[config.mk]
export PLATFORM = ihp-sg13g2
export DESIGN_NAME = apb4_slave_regfile_flat
export DESIGN_NICKNAME = d
export VERILOG_FILES = /design/src/rtl/apb4_slave_regfile_if.sv /design/src/rtl/apb4_slave_regfile.sv /design/src/flat_wrapper.sv
export SDC_FILE = /design/constraint.sdc
export NUM_CORES = 1
export LEC_CHECK = 0
export BUFFER_PORTS_ARGS = -buffer_cell sg13g2_buf_4
export CORE_MARGIN = 24
export CORE_UTILIZATION = 30
export CTS_CLUSTER_SIZE = 6
export DETAILED_ROUTE_END_ITERATION = 7
export GPL_TIMING_DRIVEN = 0
export PLACE_DENSITY = 0.57
export SLEW_MARGIN = 0
export SYNTH_ARGS = -nofsm -noshare
export SYNTH_HDL_FRONTEND = slang
export SYNTH_SLANG_ARGS = --single-unit
[constraint.sdc]
create_clock -name PCLK -period 4.35 [get_ports PCLK]
set_input_delay 1.305 -clock PCLK [delete_from_list [all_inputs] [get_ports PCLK]]
set_output_delay 1.305 -clock PCLK [all_outputs]
set_load 0.03 [all_outputs]
[src/rtl/apb4_slave_regfile_if.sv]
// APB4 bus bundle between a requester and the register-file slave.
// Signal names follow the APB4 protocol; clock and reset stay outside the bundle.
interface apb4_slave_regfile_if #(
    parameter int ADDR_WIDTH = 8,
    parameter int DATA_WIDTH = 32
);
    logic                      PSEL;
    logic                      PENABLE;
    logic                      PWRITE;
    logic [ADDR_WIDTH-1:0]     PADDR;
    logic [DATA_WIDTH-1:0]     PWDATA;
    logic [DATA_WIDTH/8-1:0]   PSTRB;
    logic [DATA_WIDTH-1:0]     PRDATA;
    logic                      PREADY;
    logic                      PSLVERR;

    modport master (
        output PSEL, PENABLE, PWRITE, PADDR, PWDATA, PSTRB,
        input  PRDATA, PREADY, PSLVERR
    );

    modport slave (
        input  PSEL, PENABLE, PWRITE, PADDR, PWDATA, PSTRB,
        output PRDATA, PREADY, PSLVERR
    );
endinterface

[src/rtl/apb4_slave_regfile.sv]
// APB4 register file: read-only ID at index 0, byte-strobed R/W registers above it,
// programmable access-phase wait states and PSLVERR on bad or read-only accesses.
module apb4_slave_regfile #(
    parameter int          ADDR_WIDTH  = 8,
    parameter int          DATA_WIDTH  = 32,
    parameter int          NUM_REGS    = 8,
    parameter int          WAIT_STATES = 0,
    parameter logic [31:0] ID_VALUE    = 32'hA9B0_0001
) (
    input  logic                            PCLK,
    input  logic                            PRESET,
    apb4_slave_regfile_if.slave             bus,
    output logic [NUM_REGS*DATA_WIDTH-1:0]  regs_o
);
    localparam int                    NB       = DATA_WIDTH / 8;
    localparam int                    AB       = $clog2(NB);
    localparam logic [3:0]            WS       = 4'(WAIT_STATES);
    localparam logic [DATA_WIDTH-1:0] ID_W     = DATA_WIDTH'(ID_VALUE);
    localparam logic [ADDR_WIDTH-1:0] OFS_MASK = ADDR_WIDTH'((1 << AB) - 1);
    localparam logic [ADDR_WIDTH:0]   NREG     = (ADDR_WIDTH + 1)'(NUM_REGS);

    logic [3:0]            r_cnt;
    logic [DATA_WIDTH-1:0] r_regs [NUM_REGS-1:1];

    logic                  w_access;
    logic                  w_ready;
    logic                  w_err;
    logic [ADDR_WIDTH-1:0] w_idx;
    logic [DATA_WIDTH-1:0] w_rdata;

    assign w_idx    = bus.PADDR >> AB;
    assign w_access = bus.PSEL & bus.PENABLE;
    assign w_ready  = w_access & (r_cnt == WS) & ~PRESET;
    // Out-of-range index, sub-word offset, or any write to the ID register.
    assign w_err    = ({1'b0, w_idx} >= NREG)
                    | (|(bus.PADDR & OFS_MASK))
                    | (bus.PWRITE & (w_idx == '0));

    // Wait counter restarts on every completion so back-to-back transfers each pay the full wait.
    always_ff @(posedge PCLK) begin
        if (PRESET || !bus.PSEL || w_ready) begin
            r_cnt <= '0;
        end else if (w_access) begin
            r_cnt <= r_cnt + 4'd1;
        end
    end

    always_ff @(posedge PCLK) begin
        if (PRESET) begin
            for (int i = 1; i < NUM_REGS; i++) begin
                r_regs[i] <= '0;
            end
        end else if (w_ready && bus.PWRITE && !w_err) begin
            for (int i = 1; i < NUM_REGS; i++) begin
                for (int b = 0; b < NB; b++) begin
                    if (w_idx == ADDR_WIDTH'(i) && bus.PSTRB[b]) begin
                        r_regs[i][8*b +: 8] <= bus.PWDATA[8*b +: 8];
                    end
                end
            end
        end
    end

    always_comb begin
        w_rdata = '0;
        if (w_ready && !bus.PWRITE && !w_err) begin
            if (w_idx == '0) begin
                w_rdata = ID_W;
            end
            for (int i = 1; i < NUM_REGS; i++) begin
                if (w_idx == ADDR_WIDTH'(i)) begin
                    w_rdata = r_regs[i];
                end
            end
        end
    end

    assign bus.PRDATA  = w_rdata;
    assign bus.PREADY  = w_ready;
    assign bus.PSLVERR = w_ready & w_err;

    assign regs_o[DATA_WIDTH-1:0] = ID_W;
    for (genvar g = 1; g < NUM_REGS; g++) begin : g_regs_o
        assign regs_o[g*DATA_WIDTH +: DATA_WIDTH] = r_regs[g];
    end
endmodule

[src/flat_wrapper.sv]
// flat-port wrapper written by rule: the top's interface ports become plain ports
module apb4_slave_regfile_flat 
#(
    parameter int          ADDR_WIDTH  = 8,
    parameter int          DATA_WIDTH  = 32,
    parameter int          NUM_REGS    = 8,
    parameter int          WAIT_STATES = 0,
    parameter logic [31:0] ID_VALUE    = 32'hA9B0_0001
)
  (PCLK, PRESET, regs_o, bus_PSEL, bus_PENABLE, bus_PWRITE, bus_PADDR, bus_PWDATA, bus_PSTRB, bus_PRDATA, bus_PREADY, bus_PSLVERR);
  apb4_slave_regfile_if #(.ADDR_WIDTH(ADDR_WIDTH), .DATA_WIDTH(DATA_WIDTH)) bus_i ();
  input  logic PCLK;
  input  logic PRESET;
  output logic [NUM_REGS*DATA_WIDTH-1:0] regs_o;
  input wire logic [$bits(bus_i.PSEL)-1:0] bus_PSEL;
  input wire logic [$bits(bus_i.PENABLE)-1:0] bus_PENABLE;
  input wire logic [$bits(bus_i.PWRITE)-1:0] bus_PWRITE;
  input wire logic [$bits(bus_i.PADDR)-1:0] bus_PADDR;
  input wire logic [$bits(bus_i.PWDATA)-1:0] bus_PWDATA;
  input wire logic [$bits(bus_i.PSTRB)-1:0] bus_PSTRB;
  output wire logic [$bits(bus_i.PRDATA)-1:0] bus_PRDATA;
  output wire logic [$bits(bus_i.PREADY)-1:0] bus_PREADY;
  output wire logic [$bits(bus_i.PSLVERR)-1:0] bus_PSLVERR;
  assign bus_i.PSEL = bus_PSEL;
  assign bus_i.PENABLE = bus_PENABLE;
  assign bus_i.PWRITE = bus_PWRITE;
  assign bus_i.PADDR = bus_PADDR;
  assign bus_i.PWDATA = bus_PWDATA;
  assign bus_i.PSTRB = bus_PSTRB;
  assign bus_PRDATA = bus_i.PRDATA;
  assign bus_PREADY = bus_i.PREADY;
  assign bus_PSLVERR = bus_i.PSLVERR;
  apb4_slave_regfile #(.ADDR_WIDTH(ADDR_WIDTH), .DATA_WIDTH(DATA_WIDTH), .NUM_REGS(NUM_REGS), .WAIT_STATES(WAIT_STATES), .ID_VALUE(ID_VALUE)) u_core (.PCLK(PCLK), .PRESET(PRESET), .bus(bus_i), .regs_o(regs_o));
endmodule
[ihp-sg13g2_excerpts/config.mk]
# Excerpt of ihp-sg13g2/config.mk
# The design's config.mk overrides what is set with ?=.
export DONT_USE_CELLS += \
sg13g2_lgcp_1 \
sg13g2_sighold \
sg13g2_slgcp_1 \
sg13g2_dfrbp_2
export MIN_ROUTING_LAYER    ?= Metal2
export MAX_ROUTING_LAYER    ?= Metal5
[ihp-sg13g2_excerpts/tech.lef]
# Excerpt of ihp-sg13g2/lef/sg13g2_tech.lef
LAYER Metal2
  TYPE ROUTING ;
  DIRECTION VERTICAL ;
  PITCH 0.48 ;
  WIDTH 0.20 ;
END Metal2
LAYER Metal3
  TYPE ROUTING ;
  DIRECTION HORIZONTAL ;
  PITCH 0.42 ;
  WIDTH 0.20 ;
END Metal3
LAYER Metal4
  TYPE ROUTING ;
  DIRECTION VERTICAL ;
  PITCH 0.48 ;
  WIDTH 0.20 ;
END Metal4
LAYER Metal5
  TYPE ROUTING ;
  DIRECTION HORIZONTAL ;
  PITCH 0.42 ;
  WIDTH 0.20 ;
END Metal5
# Excerpt of ihp-sg13g2/lef/sg13g2_stdcell.lef
SITE CoreSite
  CLASS CORE ;
  SIZE 0.48 BY 3.78 ;
END CoreSite
[ihp-sg13g2_excerpts/setRC.tcl]
# Excerpt of ihp-sg13g2/setRC.tcl
# kohm/um and pF/um, for estimates until the routed wires are extracted.
set_layer_rc -layer Metal2 -resistance 2.53519E-03 -capacitance 1.69121E-04
set_layer_rc -layer Metal3 -resistance 1.54329E-03 -capacitance 1.82832E-04
set_layer_rc -layer Metal4 -resistance 6.31424E-04 -capacitance 1.66454E-04
set_layer_rc -layer Metal5 -resistance 6.84051E-04 -capacitance 8.57431E-05
set_wire_rc -signal -resistance 2.07259E-03 -capacitance 1.73072E-04
set_wire_rc -clock -resistance 2.48603E-03 -capacitance 1.44812E-04
[ihp-sg13g2_excerpts/cells.lib]
/* Excerpt of the cell library that the flow read, with its values unchanged. It holds, for a
   selection of cell families, the type with the most total area after synthesis of run 1. It also
   covers part of the worst setup path after layout of run 1. Delay tables are given for some arcs
   of that path, cut to the rows and columns near its slews and loads. Of an arc's conditions, only
   those that set its delay on the path are kept. Other cells, attributes and tables are omitted. */
/* ihp-sg13g2/lib/sg13g2_stdcell_typ_1p20V_25C.lib */
library (sg13g2_stdcell_typ_1p20V_25C) {
  delay_model : table_lookup;
  capacitive_load_unit (1,pf);
  leakage_power_unit : "1pW";
  time_unit : "1ns";
  voltage_unit : "1V";
  nom_temperature : 25;
  nom_voltage : 1.2;
  operating_conditions (sg13g2_stdcell_typ_1p20V_25C) {
    process : 1;
    temperature : 25;
    voltage : 1.2;
  }
  lu_table_template (TIMING_DELAY_7x7ds1) {
    variable_1 : input_net_transition;
    variable_2 : total_output_net_capacitance;
  }
  cell (sg13g2_a21oi_2) {
    area : 14.5152;
    pin (Y) {
      direction : "output";
      function : "!((A1*A2)+B1)";
      timing () {
        related_pin : "A2";
        timing_sense : negative_unate;
        timing_type : combinational;
        cell_rise (TIMING_DELAY_7x7ds1) {
          index_1 ("0.0186, 0.0966, 0.174");
          index_2 ("0.001, 0.0468");
          values ( \
            "0.0509954, 0.185723", \
            "0.0785486, 0.218856", \
            "0.0945351, 0.246691" \
          );
        }
      }
    }
    pin (A1) {
      direction : "input";
      capacitance : 0.00581304;
      rise_capacitance : 0.00575811;
      fall_capacitance : 0.00586796;
    }
    pin (A2) {
      direction : "input";
      capacitance : 0.00608028;
      rise_capacitance : 0.00617136;
      fall_capacitance : 0.0059892;
    }
    pin (B1) {
      direction : "input";
      capacitance : 0.00564011;
      rise_capacitance : 0.00578165;
      fall_capacitance : 0.00549856;
    }
  }
  cell (sg13g2_a22oi_1) {
    area : 10.8486;
    cell_leakage_power : 138.865;
    pin (Y) {
      direction : "output";
      function : "!((A1*A2)+(B1*B2))";
      timing () {
        related_pin : "B2";
        timing_sense : negative_unate;
        timing_type : combinational;
        when : "(A1 * !A2)";
        cell_fall (TIMING_DELAY_7x7ds1) {
          index_1 ("0.0186, 0.0966, 0.174");
          index_2 ("0.001, 0.0234, 0.039");
          values ( \
            "0.0346027, 0.128508, 0.192537", \
            "0.0598503, 0.170419, 0.23514", \
            "0.0741788, 0.206527, 0.275347" \
          );
        }
      }
    }
    pin (A1) {
      direction : "input";
      capacitance : 0.00310361;
      rise_capacitance : 0.00308057;
      fall_capacitance : 0.00312665;
    }
    pin (A2) {
      direction : "input";
      capacitance : 0.00309569;
      rise_capacitance : 0.00314706;
      fall_capacitance : 0.00304433;
    }
    pin (B1) {
      direction : "input";
      capacitance : 0.00303787;
      rise_capacitance : 0.00317505;
      fall_capacitance : 0.0029007;
    }
    pin (B2) {
      direction : "input";
      capacitance : 0.00301539;
      rise_capacitance : 0.00307879;
      fall_capacitance : 0.002952;
    }
  }
  cell (sg13g2_buf_1) {
    area : 7.2576;
    cell_leakage_power : 110.317;
    pin (X) {
      direction : "output";
      function : "A";
    }
    pin (A) {
      direction : "input";
      capacitance : 0.00226339;
      rise_capacitance : 0.00229273;
      fall_capacitance : 0.00223405;
    }
  }
  cell (sg13g2_buf_2) {
    area : 9.072;
    pin (X) {
      direction : "output";
      function : "A";
      timing () {
        related_pin : "A";
        timing_sense : positive_unate;
        timing_type : combinational;
        cell_rise (TIMING_DELAY_7x7ds1) {
          index_1 ("0.0966, 0.174");
          index_2 ("0.001, 0.0468, 0.078");
          values ( \
            "0.0935084, 0.164723, 0.20844", \
            "0.117733, 0.190429, 0.234213" \
          );
        }
      }
    }
    pin (A) {
      direction : "input";
      capacitance : 0.00261926;
      rise_capacitance : 0.002663;
      fall_capacitance : 0.00257552;
    }
  }
  cell (sg13g2_buf_4) {
    area : 14.5152;
    pin (X) {
      direction : "output";
      function : "A";
      timing () {
        related_pin : "A";
        timing_sense : positive_unate;
        timing_type : combinational;
        cell_rise (TIMING_DELAY_7x7ds1) {
          index_1 ("0.0186, 0.0966, 0.174, 0.3294");
          index_2 ("0.001, 0.0936");
          values ( \
            "0.0708627, 0.146472", \
            "0.112562, 0.189354", \
            "0.142069, 0.221334", \
            "0.186016, 0.270647" \
          );
        }
      }
    }
    pin (A) {
      direction : "input";
      capacitance : 0.00370215;
      rise_capacitance : 0.0038592;
      fall_capacitance : 0.00354511;
    }
  }
  cell (sg13g2_buf_8) {
    area : 23.5872;
    pin (X) {
      direction : "output";
      function : "A";
      timing () {
        related_pin : "A";
        timing_sense : positive_unate;
        timing_type : combinational;
        cell_rise (TIMING_DELAY_7x7ds1) {
          index_1 ("0.0186, 0.0966, 0.174");
          index_2 ("0.001, 0.1872, 0.312");
          values ( \
            "0.0558704, 0.128711, 0.172578", \
            "0.0936785, 0.167695, 0.211413", \
            "0.118276, 0.194256, 0.23788" \
          );
        }
      }
    }
    pin (A) {
      direction : "input";
      capacitance : 0.00856578;
      rise_capacitance : 0.00870885;
      fall_capacitance : 0.00842272;
    }
  }
  cell (sg13g2_dfrbpq_1) {
    area : 48.9888;
    cell_leakage_power : 510.516;
    pin (Q) {
      direction : "output";
      function : "IQ";
    }
    pin (CLK) {
      direction : "input";
      capacitance : 0.00276968;
      rise_capacitance : 0.00296935;
      fall_capacitance : 0.00253673;
    }
    pin (D) {
      direction : "input";
      capacitance : 0.00141962;
      rise_capacitance : 0.00140953;
      fall_capacitance : 0.00142972;
    }
    pin (RESET_B) {
      direction : "input";
      capacitance : 0.00508666;
      rise_capacitance : 0.00509659;
      fall_capacitance : 0.00507838;
    }
    ff (IQ,IQN) {
      clear : "RESET_B'";
      clocked_on : "CLK";
      next_state : "D";
    }
  }
  cell (sg13g2_mux2_1) {
    area : 18.144;
    cell_leakage_power : 246.339;
    pin (X) {
      direction : "output";
      function : "(!S*A0)+(S*A1)";
    }
    pin (A0) {
      direction : "input";
      capacitance : 0.00278055;
      rise_capacitance : 0.00282301;
      fall_capacitance : 0.00273808;
    }
    pin (A1) {
      direction : "input";
      capacitance : 0.00288461;
      rise_capacitance : 0.0029269;
      fall_capacitance : 0.00284232;
    }
    pin (S) {
      direction : "input";
      capacitance : 0.00505031;
      rise_capacitance : 0.00509659;
      fall_capacitance : 0.00500403;
    }
  }
  cell (sg13g2_nand2b_1) {
    area : 9.072;
    pin (Y) {
      direction : "output";
      function : "!(!A_N*B)";
      timing () {
        related_pin : "A_N";
        timing_sense : positive_unate;
        timing_type : combinational;
        cell_fall (TIMING_DELAY_7x7ds1) {
          index_1 ("0.0966, 0.174");
          index_2 ("0.001, 0.0234");
          values ( \
            "0.0948581, 0.191487", \
            "0.11484, 0.211766" \
          );
        }
      }
    }
    pin (A_N) {
      direction : "input";
      capacitance : 0.00224218;
      rise_capacitance : 0.0022721;
      fall_capacitance : 0.00221226;
    }
    pin (B) {
      direction : "input";
      capacitance : 0.00302537;
      rise_capacitance : 0.00314371;
      fall_capacitance : 0.00290704;
    }
  }
  cell (sg13g2_nor2b_1) {
    area : 9.072;
    cell_leakage_power : 130.258;
    pin (Y) {
      direction : "output";
      function : "!(A+!B_N)";
    }
    pin (A) {
      direction : "input";
      capacitance : 0.00292348;
      rise_capacitance : 0.00299738;
      fall_capacitance : 0.00284958;
    }
    pin (B_N) {
      direction : "input";
      capacitance : 0.00226593;
      rise_capacitance : 0.00229613;
      fall_capacitance : 0.00223574;
    }
  }
}
# Use of the excerpt's cells after synthesis of run 1
# synth_cell_usage
lib_cell	count	area_um2
dfrbpq_1	228	11169.4
mux2_1	252	4572.3
nor2b_1	222	2014.0
buf_1	111	805.6
buf_4	31	450.0
a22oi_1	34	368.9
nand2b_1	31	281.2
buf_2	16	145.2
buf_8	2	47.2
other types (25)	198	2670.8
all cells	1125	22524.5

# Slew, load and delay along the final worst setup path of run 1
# Loads are pin plus wire capacitance. Wire resistance can move a delay away from a plain table lookup.
# layout_path_start
kind	input port to output port
input_arrival_ns	1.3050
# layout_path_arcs
lib_cell	arc	edge_in_out	wire_delay_in_ns	input_slew_ns	fanout	load_cap_pF	arc_delay_ns
buf_4	A to X	rise to rise	0.0001	0.0002	2	0.0262	0.0813
buf_4	A to X	rise to rise	0.0009	0.0410	3	0.0113	0.0912
buf_1	A to X	rise to rise	0.0000	0.0293	8	0.0517	0.1986
buf_4	A to X	rise to rise	0.0005	0.2150	3	0.0691	0.2113
buf_8	A to X	rise to rise	0.0006	0.0884	8	0.1444	0.1444
buf_1	A to X	rise to rise	0.0019	0.0849	3	0.0332	0.1707
buf_2	A to X	rise to rise	0.0003	0.1410	8	0.0681	0.2075
a22oi_1	B2 to Y	rise to fall	0.0027	0.1450	1	0.0150	0.1462
nand2b_1	A_N to Y	fall to fall	0.0003	0.1254	1	0.0075	0.1305
a21oi_2	A2 to Y	fall to rise	0.0001	0.0869	1	0.0180	0.1268
buf_4	A to X	rise to rise	0.0006	0.1008	1	0.0329	0.1405
# layout_path_end
t_arrival_ns	2.9625
required_ns	3.0450
setup_slack_ns	0.0825

==> metrics.log, run 1 <==
[metrics] Clock Root Buffer: buf_8
[metrics] Hold Path Class: reg2reg
[metrics] growth of design area from synthesis to finish: 37.3%
[metrics] Metal3 WL: 38800 µm
[metrics] number of buffer cells added on primary ports: 271
[metrics] total routed wire length on the Metal2 layer: 39600 µm
[metrics] Worst-path clk slew: 30 ps
[metrics] most used flip-flop cell after synthesis: dfrbpq_1
[metrics] DRC Markers: 0
[metrics] arrival time at the worst endpoint: 2960 ps
[metrics] Comb power frac: 4.7%
[metrics] Hold Path Cell Cnt: 2
[metrics] Well-Tap Cells: 0
[metrics] via/cell ratio: 5.68
[metrics] via count of the first global-routing pass: 10601
[metrics] switching power total: 903 µW
[metrics] post-CTS setup-driven buffer insertion count: 0
[metrics] worst slew slack as a fraction of its limit: 80.8%
[metrics] internal power contribution: 4400 µW
[metrics] synthesized netlist cell count: 1125
[metrics] mapped cell area: 22500 µm²
[metrics] placeable core region: 73400 µm²
[metrics] PostCTS Resize Cnt: 27
[metrics] critical path class: in2out
[metrics] required time worst endpoint: 3040 ps
[metrics] Synth cell types: 34
[metrics] CTS sink count: 228
[metrics] result of the run: completed
[metrics] Worst-Margin Slew: 481 ps
[metrics] cells on worst reg2reg path: 10
[metrics] final-report hold violation count: 0
[metrics] fraction of the yosys area taken by sequential cells: 49.6%
[metrics] overall die area: 104000 µm²
[metrics] Antenna Violating Nets Remaining: 0
[metrics] final-stage net count: 1809
[metrics] post-synthesis register bit count: 228
[metrics] GRT Overall Usage: 9.81%
[metrics] leakage power summed over all cells: 2.87 µW
[metrics] Inst Count DP: 1711
[metrics] clock skew: 8.28 ps
[metrics] maximum clock rate: 0.234 GHz
[metrics] number of endpoints failing setup at the final stage: 0
[metrics] number of max-fanout violations in the final report: 0
[metrics] minimum period implied by the final worst setup slack: 4270 ps
[metrics] Routed Wire Length: 79500 µm
[metrics] fraction of the cycle the final worst path needs: 98.1%
[metrics] number of diodes added for antenna fixing: 0
[metrics] routed wirelength normalized by instance count: 45.2 µm
[metrics] Final Core Density: 42.1%
[metrics] endpoint kind of the worst setup timing path: output port
[metrics] critical-path maximum fanout: 8
[metrics] synthesized area per cell: 20.0 µm²
[metrics] detailed-route via count: 10003
[metrics] width of the die: 322 µm
[metrics] Die Y-Extent: 322 µm
[metrics] count of non-filler cells in the finished layout: 1760
[metrics] Rows: 71
[metrics] Final HPWL DP: 64200 µm
[metrics] initial standard-cell utilization of the core: 30.7%
[metrics] Net Sw Frac: 17.0%
[metrics] share of total power in the clock network: 41.7%
[metrics] setup repair after global routing missed its margin: yes
[metrics] final number of max-transition violations: 0
[metrics] peak supply drop: 4.09 mV
[metrics] H-tree levels: 3
[metrics] Detail Route Metal4 WL: 1110 µm
[metrics] number of DRC markers in iteration 0: 523
[metrics] Max Used Layer: Metal4
[metrics] standard cell area after detailed placement: 28700 µm²
[metrics] TritonCTS clock tree: done
[metrics] fraction of layout instances using a drive strength above 1: 23.5%
[metrics] sequential fraction of design power: 53.6%
[metrics] most common library cell in the layout ignoring fill and taps: buf_4
[metrics] clock latency reported for the late side of the worst-skew pair: 320 ps
[metrics] startpoint types: input pin
[metrics] number of hold-repair buffers added at the cts stage: 0
[metrics] GR Overflow Total: 0
[metrics] final cell area excluding filler cells: 30900 µm²
[metrics] number of antenna violations at the first check in global routing: 0
[metrics] areal power density over the cells: 172 nW/µm²
[metrics] Synth warnings: 1
[metrics] pin count of the biggest net entering global routing: 9
[metrics] buffers from clock root to sink, at most: 3
[metrics] first-pass GRT wire length: 106000 µm
[metrics] top library cells by usage in the layout, fill and taps aside: buf_4 (307), mux2_1 (252), tiehi (236)
[metrics] number of I/O pins: 339
[metrics] Maximum Capacitance Violations: 0
[metrics] final RePlAce weighted congestion: 0.605
[metrics] cts bufs inserted: 47
[metrics] first-pass detailed-route iteration total: 4
==> path summary, 6_finish.rpt <==
kind                                       from                    to  slack [ps]
worst min-delay path            u_core.r_cnt[3]       u_core.r_cnt[3]         330
worst min register to register  u_core.r_cnt[3]       u_core.r_cnt[3]         330
worst max register to register  u_core.r_cnt[0]  u_core.r_regs[5][17]        2550
worst max-delay path               bus_PADDR[4]        bus_PRDATA[15]          80
==> layer usage <==
layer,GRT usage [%],vias to the layer above
Metal1,-,5040
Metal3,17.2,164
Metal5,0,-
Metal4,0.0246,0
Metal2,22.4,4799
==> power by group through the flow <==
stage	Combinational (µW)	Clock, µW	Sequential, µW
4_1_cts	244	2220	2840
2_1_floorplan	144	0	2870
3_3_place_gp	221	0	2870
5_1_grt	269	2310	2840
6_report	247	2210	2840
3_5_place_dp	241	0	2870
==> synth_stat cells (2+ instances only) <==
cell,instances,area (µm²)
nand4_1,19,207
buf_4,31,450
nand2b_1,31,281
mux4_1,28,1070
nand3_1,9,81.6
a21oi_1,33,299
nor2_2,2,21.8
buf_1,111,806
a221oi_1,6,87.1
nand2_1,34,247
nor2b_1,222,2010
nor3_2,6,98.0
nor3_1,7,63.5
inv_1,10,54.4
a22oi_1,34,369
and2_1,5,45.4
or4_1,2,29.0
mux2_1,252,4570
xnor2_1,3,43.5
nand3b_1,4,50.8
or3_1,2,25.4
buf_8,2,47.2
buf_2,16,145
nor2_1,18,131
dfrbpq_1,228,11200
nor4_2,2,43.5
==> cell families (layout without fill, tap and decap cells) <==
group | Yosys count | count (layout) | share of synthesized area, %
flip-flops | 228 | 228 | 49.6
AND/OR/NAND/NOR | 365 | 365 | 14.9
multiplexers | 280 | 280 | 25.0
buffers and inverters | 172 | 549 | 6.75
XOR/XNOR | 4 | 4 | 0.258
other | 2 | 260 | 0.0644
AO/OA/AOI/OAI | 74 | 74 | 3.39
==> layout make-up <==
class,count,area (µm²)
clock buffers,49,2030
repair buffers,328,4430
multi-input cells,723,9870
plain buffers,160,1460
tie cells,260,1890
flip-flops and latches,228,11200
inverters,12,72.6
fillers,4431,42500
==> critical path, cell delays in order <==
cell	delay, ps
buf_4	80
buf_4	90
buf_1	200
buf_4	210
buf_8	140
buf_1	170
buf_2	210
a22oi_1	150
nand2b_1	130
a21oi_2	130
buf_4	140
==> flip-flops by register name, indices dropped and copies added, names as in the netlist <==
register	flops
u_core.r_cnt	4
u_core.r_regs	224
==> stage by stage <==
step	setup TNS, ps	total power, µW	hold slack (ps)	setup slack [ps]
after floorplan	0	3010	309	846
after global placement	0	3090	321	169
after detailed placement	-10410	3110	330	-592
after CTS	0	5310	336	3.71
after global routing	-2.27	5420	372	-2.27
final	0	5300	333	82.5
Power figures use the tool's default switching activity.
==> run 2: changes to the inputs <==
--- a/config.mk
+++ b/config.mk
@@ -5,6 +5,7 @@
 export SDC_FILE = /design/constraint.sdc
 export NUM_CORES = 1
 export LEC_CHECK = 0
+export ABC_AREA = 0
 export BUFFER_PORTS_ARGS = -buffer_cell sg13g2_buf_4
 export CORE_MARGIN = 24
 export CORE_UTILIZATION = 30
==> constraint.sdc (replaced) <==
create_clock -name PCLK -period 5.11 [get_ports PCLK]
set_input_delay 1.533 -clock PCLK [delete_from_list [all_inputs] [get_ports PCLK]]
set_output_delay 1.533 -clock PCLK [all_outputs]
set_load 0.03 [all_outputs]
==> run 2 against run 1 <==
Clock-buffer cell count did not move; power down 15%; design area shrank 0.39%; hold slack about the same; cell count unchanged; sequential share of layout area rose by 0.14 points; via count rose by 0.17%; non-clock buffer count is the same; combinational power shrank 16%; largest cell class unchanged; critical path type unchanged; flip-flop and latch count is the same.
==> metrics.log, run 2 (synthesized netlist as in run 1, its figures left out) <==
[metrics] result of the run: completed
[metrics] endpoint kind of the worst setup timing path: output port
[metrics] Worst-path clk slew: 30 ps (about the same)
[metrics] fraction of the cycle the final worst path needs: 97.8%
[metrics] Global Route Metal2 Usage: 22.3% (-0.12 points)
[metrics] Well-Tap Cells: 0 (unchanged)
[metrics] leakage power summed over all cells: 2.88 µW (+0.13%)
[metrics] Antenna Violating Nets Remaining: 0 (unchanged)
[metrics] maximum clock rate: 0.200 GHz
[metrics] Comb power frac: 4.6% (about the same)
[metrics] growth of design area from synthesis to finish: 36.7%
[metrics] initial standard-cell utilization of the core: 30.7% (unchanged)
[metrics] internal power contribution: 3740 µW (-15%)
[metrics] final-stage net count: 1809 (unchanged)
[metrics] CTS sink count: 228 (unchanged)
[metrics] setup repair after global routing missed its margin: no
[metrics] width of the die: 322 µm (unchanged)
[metrics] required time worst endpoint: 3580 ps (+540 ps)
[metrics] Routed Wire Length: 79400 µm (-0.21%)
[metrics] Critical R2R Capture: u_core.r_regs[5][17]
[metrics] standard cell area after detailed placement: 28700 µm² (unchanged)
[metrics] routed wirelength normalized by instance count: 45.1 µm (-0.21%)
[metrics] number of max-fanout violations in the final report: 0 (unchanged)
[metrics] worst reg2reg setup slack: 3290 ps (+740 ps)
[metrics] number of antenna violations at the first check in global routing: 0 (unchanged)
[metrics] hold path startpoint: u_core.r_cnt[3]
[metrics] areal power density over the cells: 147 nW/µm² (-15%)
[metrics] Worst-Margin Slew: 658 ps (+177 ps)
[metrics] Hold Path Cell Cnt: 2 (unchanged)
[metrics] Hold Path Class: reg2reg
[metrics] final RePlAce weighted congestion: 0.605 (unchanged)
[metrics] Net Sw Frac: 17.0% (about the same)
[metrics] Rows: 71 (unchanged)
[metrics] number of hold-repair buffers added at the cts stage: 0 (unchanged)
[metrics] GR Overflow Total: 0 (unchanged)
[metrics] detailed-route via count: 10020 (+0.17%)
[metrics] GR Util Metal4: 0.0246% (unchanged)
[metrics] via/cell ratio: 5.69 (+0.17%)
[metrics] GRT Overall Usage: 9.78% (-0.026 points)
[metrics] minimum setup slack in the final design: 113 ps (+30.6 ps)
[metrics] most common library cell in the layout ignoring fill and taps: buf_4
[metrics] TritonCTS clock tree: done
[metrics] peak supply drop: 3.19 mV (-22%)
[metrics] buffers from clock root to sink, at most: 3 (unchanged)
[metrics] clock skew: 6.55 ps (-1.74 ps)
[metrics] Hold Path End: u_core.r_cnt[3]
[metrics] final cell area excluding filler cells: 30800 µm² (-0.39%)
[metrics] setup_tns: 0 ps (unchanged)
[metrics] largest register by flop count: u_core.r_regs
[metrics] number of endpoints failing setup at the final stage: 0 (unchanged)
[metrics] first-pass detailed-route iteration total: 4 (unchanged)
[metrics] DRC Markers: 0 (unchanged)
[metrics] number of I/O pins: 339 (unchanged)
[metrics] placeable core region: 73400 µm² (unchanged)
[metrics] biggest registers after layout: u_core.r_regs x224, u_core.r_cnt x4
[metrics] Die Y-Extent: 322 µm (unchanged)
[metrics] grt Metal3 use: 17.2% (about the same)
[metrics] critical-path maximum fanout: 8 (unchanged)
[metrics] Worst Hold Slack: 333 ps (-0.131 ps)
[metrics] switching power total: 768 µW (-15%)
[metrics] sequential fraction of design power: 53.6% (about the same)
[metrics] fraction of layout instances using a drive strength above 1: 22.1% (-1.4 points)
[metrics] pin count of the biggest net entering global routing: 9 (unchanged)
[metrics] worst slew slack as a fraction of its limit: 73.8% (-7.0 points)
[metrics] arrival time at the worst endpoint: 3460 ps (+500 ps)
[metrics] Clock Root Buffer: buf_8
[metrics] number of DRC markers in iteration 0: 501 (-4.2%)
[metrics] startpoint types: input pin
[metrics] post-CTS setup-driven buffer insertion count: 0 (unchanged)
[metrics] Maximum Capacitance Violations: 0 (unchanged)
[metrics] number of flip-flops under the largest register name: 224 (unchanged)
[metrics] via count of the first global-routing pass: 10591 (-0.094%)
[metrics] clock latency reported for the late side of the worst-skew pair: 310 ps (about the same)
[metrics] H-tree levels: 3 (unchanged)
[metrics] worst reg2reg path startpoint: u_core.r_cnt[0]
[metrics] GR peak layer: Metal2
[metrics] top library cells by usage in the layout, fill and taps aside: buf_4 (303), mux2_1 (252), tiehi (236)
[metrics] cells on worst reg2reg path: 10 (unchanged)
[metrics] cts bufs inserted: 47 (unchanged)
[metrics] worst slack, placed: -288 ps (+304 ps)
[metrics] number of diodes added for antenna fixing: 0 (unchanged)
[metrics] power consumption: 4510 µW (-15%)
[metrics] share of total power in the clock network: 41.8% (about the same)
[metrics] first-pass GRT wire length: 106000 µm (-0.30%)
[metrics] final-report hold violation count: 0 (unchanged)
[metrics] number of buffer cells added on primary ports: 271 (unchanged)
[metrics] Final HPWL DP: 64200 µm (unchanged)
[metrics] final number of max-transition violations: 0 (unchanged)
[metrics] minimum period implied by the final worst setup slack: 5000 ps
[metrics] critical path class: in2out
[metrics] overall die area: 104000 µm² (unchanged)
-- run 2: worst max-delay path by stage --
stage	slack (ps)	startpoint	to	cells past startpoint
after floorplan	1150	PRESET	bus_PRDATA[24]	9
after global placement	470	bus_PADDR[4]	bus_PRDATA[15]	8
after detailed placement	-290	bus_PADDR[4]	bus_PRDATA[15]	11
after CTS	2	PRESET	bus_PRDATA[24]	13
after global routing	20	bus_PADDR[3]	bus_PRDATA[9]	10
final	110	bus_PADDR[3]	bus_PRDATA[22]	12
-- run 2: worst max-delay path: stages --
cell	delay [ps]
buf_4	80
buf_4	100
buf_1	200
nor2b_1	150
buf_2	100
buf_1	170
buf_1	230
buf_1	340
a22oi_1	140
nand2b_1	120
a21oi_1	140
buf_4	150
-- run 2: metal layers --
metal	up-vias	wire, µm
Metal2	4806	39400
Metal3	167	38900
Metal4	0	1090
Metal1	5047	-
Metal5	-	0
-- run 2: layout make-up --
type | count | area, µm²
fill | 4438 | 42600
tie | 260 | 1890
inverter | 12 | 72.6
timing repair buffer | 328 | 4360
clock buffer | 49 | 2030
sequential | 228 | 11200
buffer | 160 | 1450
multi-input combinational | 723 | 9830
-- run 2: metrics by stage --
step / instances / utilization [%]
4_1_cts: 1760 / 41.9
6_report: 1760 / 41.9
3_5_place_dp: 1711 / 39.1
2_1_floorplan: 1383 / -
5_1_grt: 1760 / 41.9
3_3_place_gp: 1654 / 38.6
-- run 2: power groups by stage --
stage	sequential, µW	combinational, µW	clock [µW]
after floorplan	2440	122	0
after global placement	2440	188	0
after detailed placement	2440	206	0
after CTS	2420	206	1890
after global routing	2420	227	1960
final	2420	208	1890
-- run 2: what timing repair did --
action / CTS / global route
gates cloned: 0 / 0
endpoints found under the hold margin: 0 / 0
resized for setup: 5 / 4
setup endpoints to repair: 17 / 15
==> run 3: changes to the inputs <==
--- a/config.mk
+++ b/config.mk
@@ -7,6 +7,7 @@
 export LEC_CHECK = 0
 export ABC_AREA = 0
 export BUFFER_PORTS_ARGS = -buffer_cell sg13g2_buf_4
+export CORE_ASPECT_RATIO = 0.6
 export CORE_MARGIN = 24
 export CORE_UTILIZATION = 30
 export CTS_CLUSTER_SIZE = 6
==> run 3 against run 2 <==
Hold slack improved by 8.2 ps; largest power group unchanged; largest cell class unchanged; highest routed layer is now Metal5; cell count did not move; utilization rose by 0.25 points; maximum frequency fell by 0.94%; critical path type unchanged; power rose by 3.8%; die area rose by 0.83%; non-clock buffer count did not move; first-iteration DRC count rose by 15%.
==> metrics.log, run 3 (synthesized netlist as in run 1, its figures left out) <==
[metrics] routed wirelength normalized by instance count: 46.1 µm (+2.2%)
[metrics] number of I/O pins: 339 (unchanged)
[metrics] areal power density over the cells: 151 nW/µm² (+3.2%)
[metrics] Die Y-Extent: 260 µm (-19%)
[metrics] GRT Overall Usage: 9.91% (+0.13 points)
[metrics] number of flip-flops under the largest register name: 224 (unchanged)
[metrics] Maximum Capacitance Violations: 0 (unchanged)
[metrics] Comb power frac: 4.6% (about the same)
[metrics] width of the die: 402 µm (+25%)
[metrics] worst slew slack as a fraction of its limit: 73.9% (+0.17 points)
[metrics] largest register by flop count: u_core.r_regs
[metrics] placeable core region: 73400 µm² (about the same)
[metrics] maximum clock rate: 0.198 GHz (-0.94%)
[metrics] CTS sink count: 228 (unchanged)
[metrics] detailed-route via count: 9936 (-0.84%)
[metrics] via count of the first global-routing pass: 10531 (-0.57%)
[metrics] minimum period implied by the final worst setup slack: 5040 ps (+47.5 ps)
[metrics] Antenna Violating Nets Remaining: 0 (unchanged)
[metrics] DRC Markers: 0 (unchanged)
[metrics] number of DRC markers in iteration 0: 577 (+15%)
[metrics] final RePlAce weighted congestion: 0.533 (-12%)
[metrics] GR Overflow Total: 0 (unchanged)
[metrics] cts bufs inserted: 47 (unchanged)
[metrics] worst reg2reg path startpoint: u_core.r_cnt[0]
[metrics] pin count of the biggest net entering global routing: 9 (unchanged)
[metrics] switching power total: 808 µW (+5.2%)
[metrics] setup repair after global routing missed its margin: no
[metrics] H-tree levels: 3 (unchanged)
[metrics] worst-path cell chain: buf_4 -> buf_4 -> buf_1 -> buf_2 -> buf_2 -> buf_1 -> buf_1 -> a22oi_1 -> nand2b_1 -> a21oi_1 -> buf_4
[metrics] required time worst endpoint: 3580 ps (about the same)
[metrics] top cell family by delay on the critical path: buffers and inverters
[metrics] clock latency reported for the late side of the worst-skew pair: 270 ps (-40 ps)
[metrics] overall die area: 105000 µm² (+0.83%)
[metrics] most common library cell in the layout ignoring fill and taps: buf_4
[metrics] final number of max-transition violations: 0 (unchanged)
[metrics] result of the run: completed
[metrics] top library cells by usage in the layout, fill and taps aside: buf_4 (302), mux2_1 (252), tiehi (236)
[metrics] number of buffer cells added on primary ports: 271 (unchanged)
[metrics] leakage power summed over all cells: 2.88 µW (about the same)
[metrics] Critical path buffers and inverters: 8 (unchanged)
[metrics] worst slack, placed: -105 ps (+183 ps)
[metrics] max incr delay on CP: 320 ps (-20 ps)
[metrics] Hold Path Class: reg2reg
[metrics] number of hold-repair buffers added at the cts stage: 0 (unchanged)
[metrics] number of antenna violations at the first check in global routing: 0 (unchanged)
[metrics] peak supply drop: 4.38 mV (+37%)
[metrics] final-stage net count: 1809 (unchanged)
[metrics] Rows: 55 (-23%)
[metrics] buffers from clock root to sink, at most: 3 (unchanged)
[metrics] cells on worst reg2reg path: 10 (unchanged)
[metrics] critical-path maximum fanout: 8 (unchanged)
[metrics] biggest registers after layout: u_core.r_regs x224, u_core.r_cnt x4
[metrics] post-CTS setup-driven buffer insertion count: 0 (unchanged)
[metrics] initial standard-cell utilization of the core: 30.7% (about the same)
[metrics] number of endpoints failing setup at the final stage: 0 (unchanged)
[metrics] hold path startpoint: u_core.r_cnt[3]
[metrics] Clock Root Buffer: buf_16
[metrics] first-pass GRT wire length: 109000 µm (+3.1%)
[metrics] number of max-fanout violations in the final report: 0 (unchanged)
[metrics] endpoint kind of the worst setup timing path: output port
[metrics] total routed wire length on the Metal2 layer: 41500 µm (+5.3%)
[metrics] Hold Path Cell Cnt: 2 (unchanged)
[metrics] number of diodes added for antenna fixing: 0 (unchanged)
[metrics] fraction of the cycle the final worst path needs: 98.7% (+0.93 points)
[metrics] clock skew: 10.1 ps (+3.56 ps)
[metrics] slowest cell on the critical path: buf_1
[metrics] number of cells on the critical path: 11 (-1)
[metrics] startpoint types: input pin
[metrics] Worst-path clk slew: 20 ps (about the same)
[metrics] growth of design area from synthesis to finish: 37.6%
[metrics] minimum setup slack in the final design: 65.6 ps (-47.5 ps)
[metrics] Worst-Margin Slew: 653 ps (-4.15 ps)
[metrics] share of total power in the clock network: 43.7% (+1.9 points)
[metrics] Routed Wire Length: 81100 µm (+2.2%)
[metrics] Metal3 WL: 38300 µm (-1.5%)
[metrics] via/cell ratio: 5.65 (-0.84%)
[metrics] final-report hold violation count: 0 (unchanged)
[metrics] Net Sw Frac: 17.2% (+0.23 points)
[metrics] internal power contribution: 3880 µW (+3.5%)
[metrics] Detail Route Metal4 WL: 1320 µm (+20%)
[metrics] count of non-filler cells in the finished layout: 1760 (unchanged)
[metrics] Inst Count DP: 1711 (unchanged)
[metrics] critical path class: in2out
[metrics] Worst Hold Slack: 341 ps (+8.20 ps)
[metrics] Final HPWL DP: 64900 µm (+1.1%)
[metrics] power consumption: 4690 µW (+3.8%)
[metrics] arrival time at the worst endpoint: 3510 ps (+50 ps)
[metrics] fraction of layout instances using a drive strength above 1: 22.2% (+0.057 points)
[metrics] Well-Tap Cells: 0 (unchanged)
[metrics] Critical path origin: bus_PADDR[4]
[metrics] first-pass detailed-route iteration total: 4 (unchanged)
[metrics] sequential fraction of design power: 51.7% (-1.9 points)
[metrics] TritonCTS clock tree: done
## run 3: cell count changes in the layout (fill, tap and decap cells not counted)
cell | before | now
buf_16 | 40 | 49
buf_8 | 11 | 2
buf_2 | 21 | 24
buf_1 | 162 | 160
a21oi_1 | 31 | 32
a21oi_2 | 2 | 1
buf_4 | 303 | 302
## run 3: power by group through the flow
stage	clock [µW]	combinational (µW)	sequential (µW)
after floorplan	0	122	2440
after global placement	0	192	2440
after detailed placement	0	213	2440
after CTS	2050	213	2420
after global routing	2130	236	2420
final	2050	215	2420
## run 3: path summary, 6_finish.rpt
check,end,slack (ps)
setup reg to reg,u_core.r_regs[5][19],3320
hold / removal,u_core.r_cnt[3],340
setup / recovery,bus_PRDATA[19],70
hold reg to reg,u_core.r_cnt[3],340
## run 3: area by class of cell
class / instances / area [µm²]
flip-flops and latches: 228 / 11200
clock buffers: 49 / 2220
inverters: 12 / 72.6
tie cells: 260 / 1890
fillers: 4419 / 42500
multi-input cells: 723 / 9830
plain buffers: 160 / 1450
repair buffers: 328 / 4360
## run 3: per-stage QoR
stage	TNS (ps)	area, µm²	utilization, %
2_1_floorplan	0	24400	-
3_3_place_gp	0	28300	38.6
4_1_cts	0	31000	42.2
5_1_grt	0	31000	42.2
6_report	0	31000	42.2
3_5_place_dp	-1180	28700	39.1
## run 3: what timing repair did
item                                    4_1_cts  5_1_grt
pin swaps                                     0        0
endpoints found under the setup margin       19       16
resized for setup                             3        6
## run 3: worst min-delay path, stage by stage, from the launching register on
cell      delay [ps]
dfrbpq_1         190
xnor2_1           80
nor2_1            30
## run 3: per-layer routing
metal / vias to the layer above / global-route usage, % / part of all wire [%]
Metal4: 3 / 0.255 / 1.6
Metal3: 161 / 17.1 / 47
Metal2: 4720 / 22.7 / 51
Metal1: 5052 / - / -
Metal5: - / 0 / 0.041
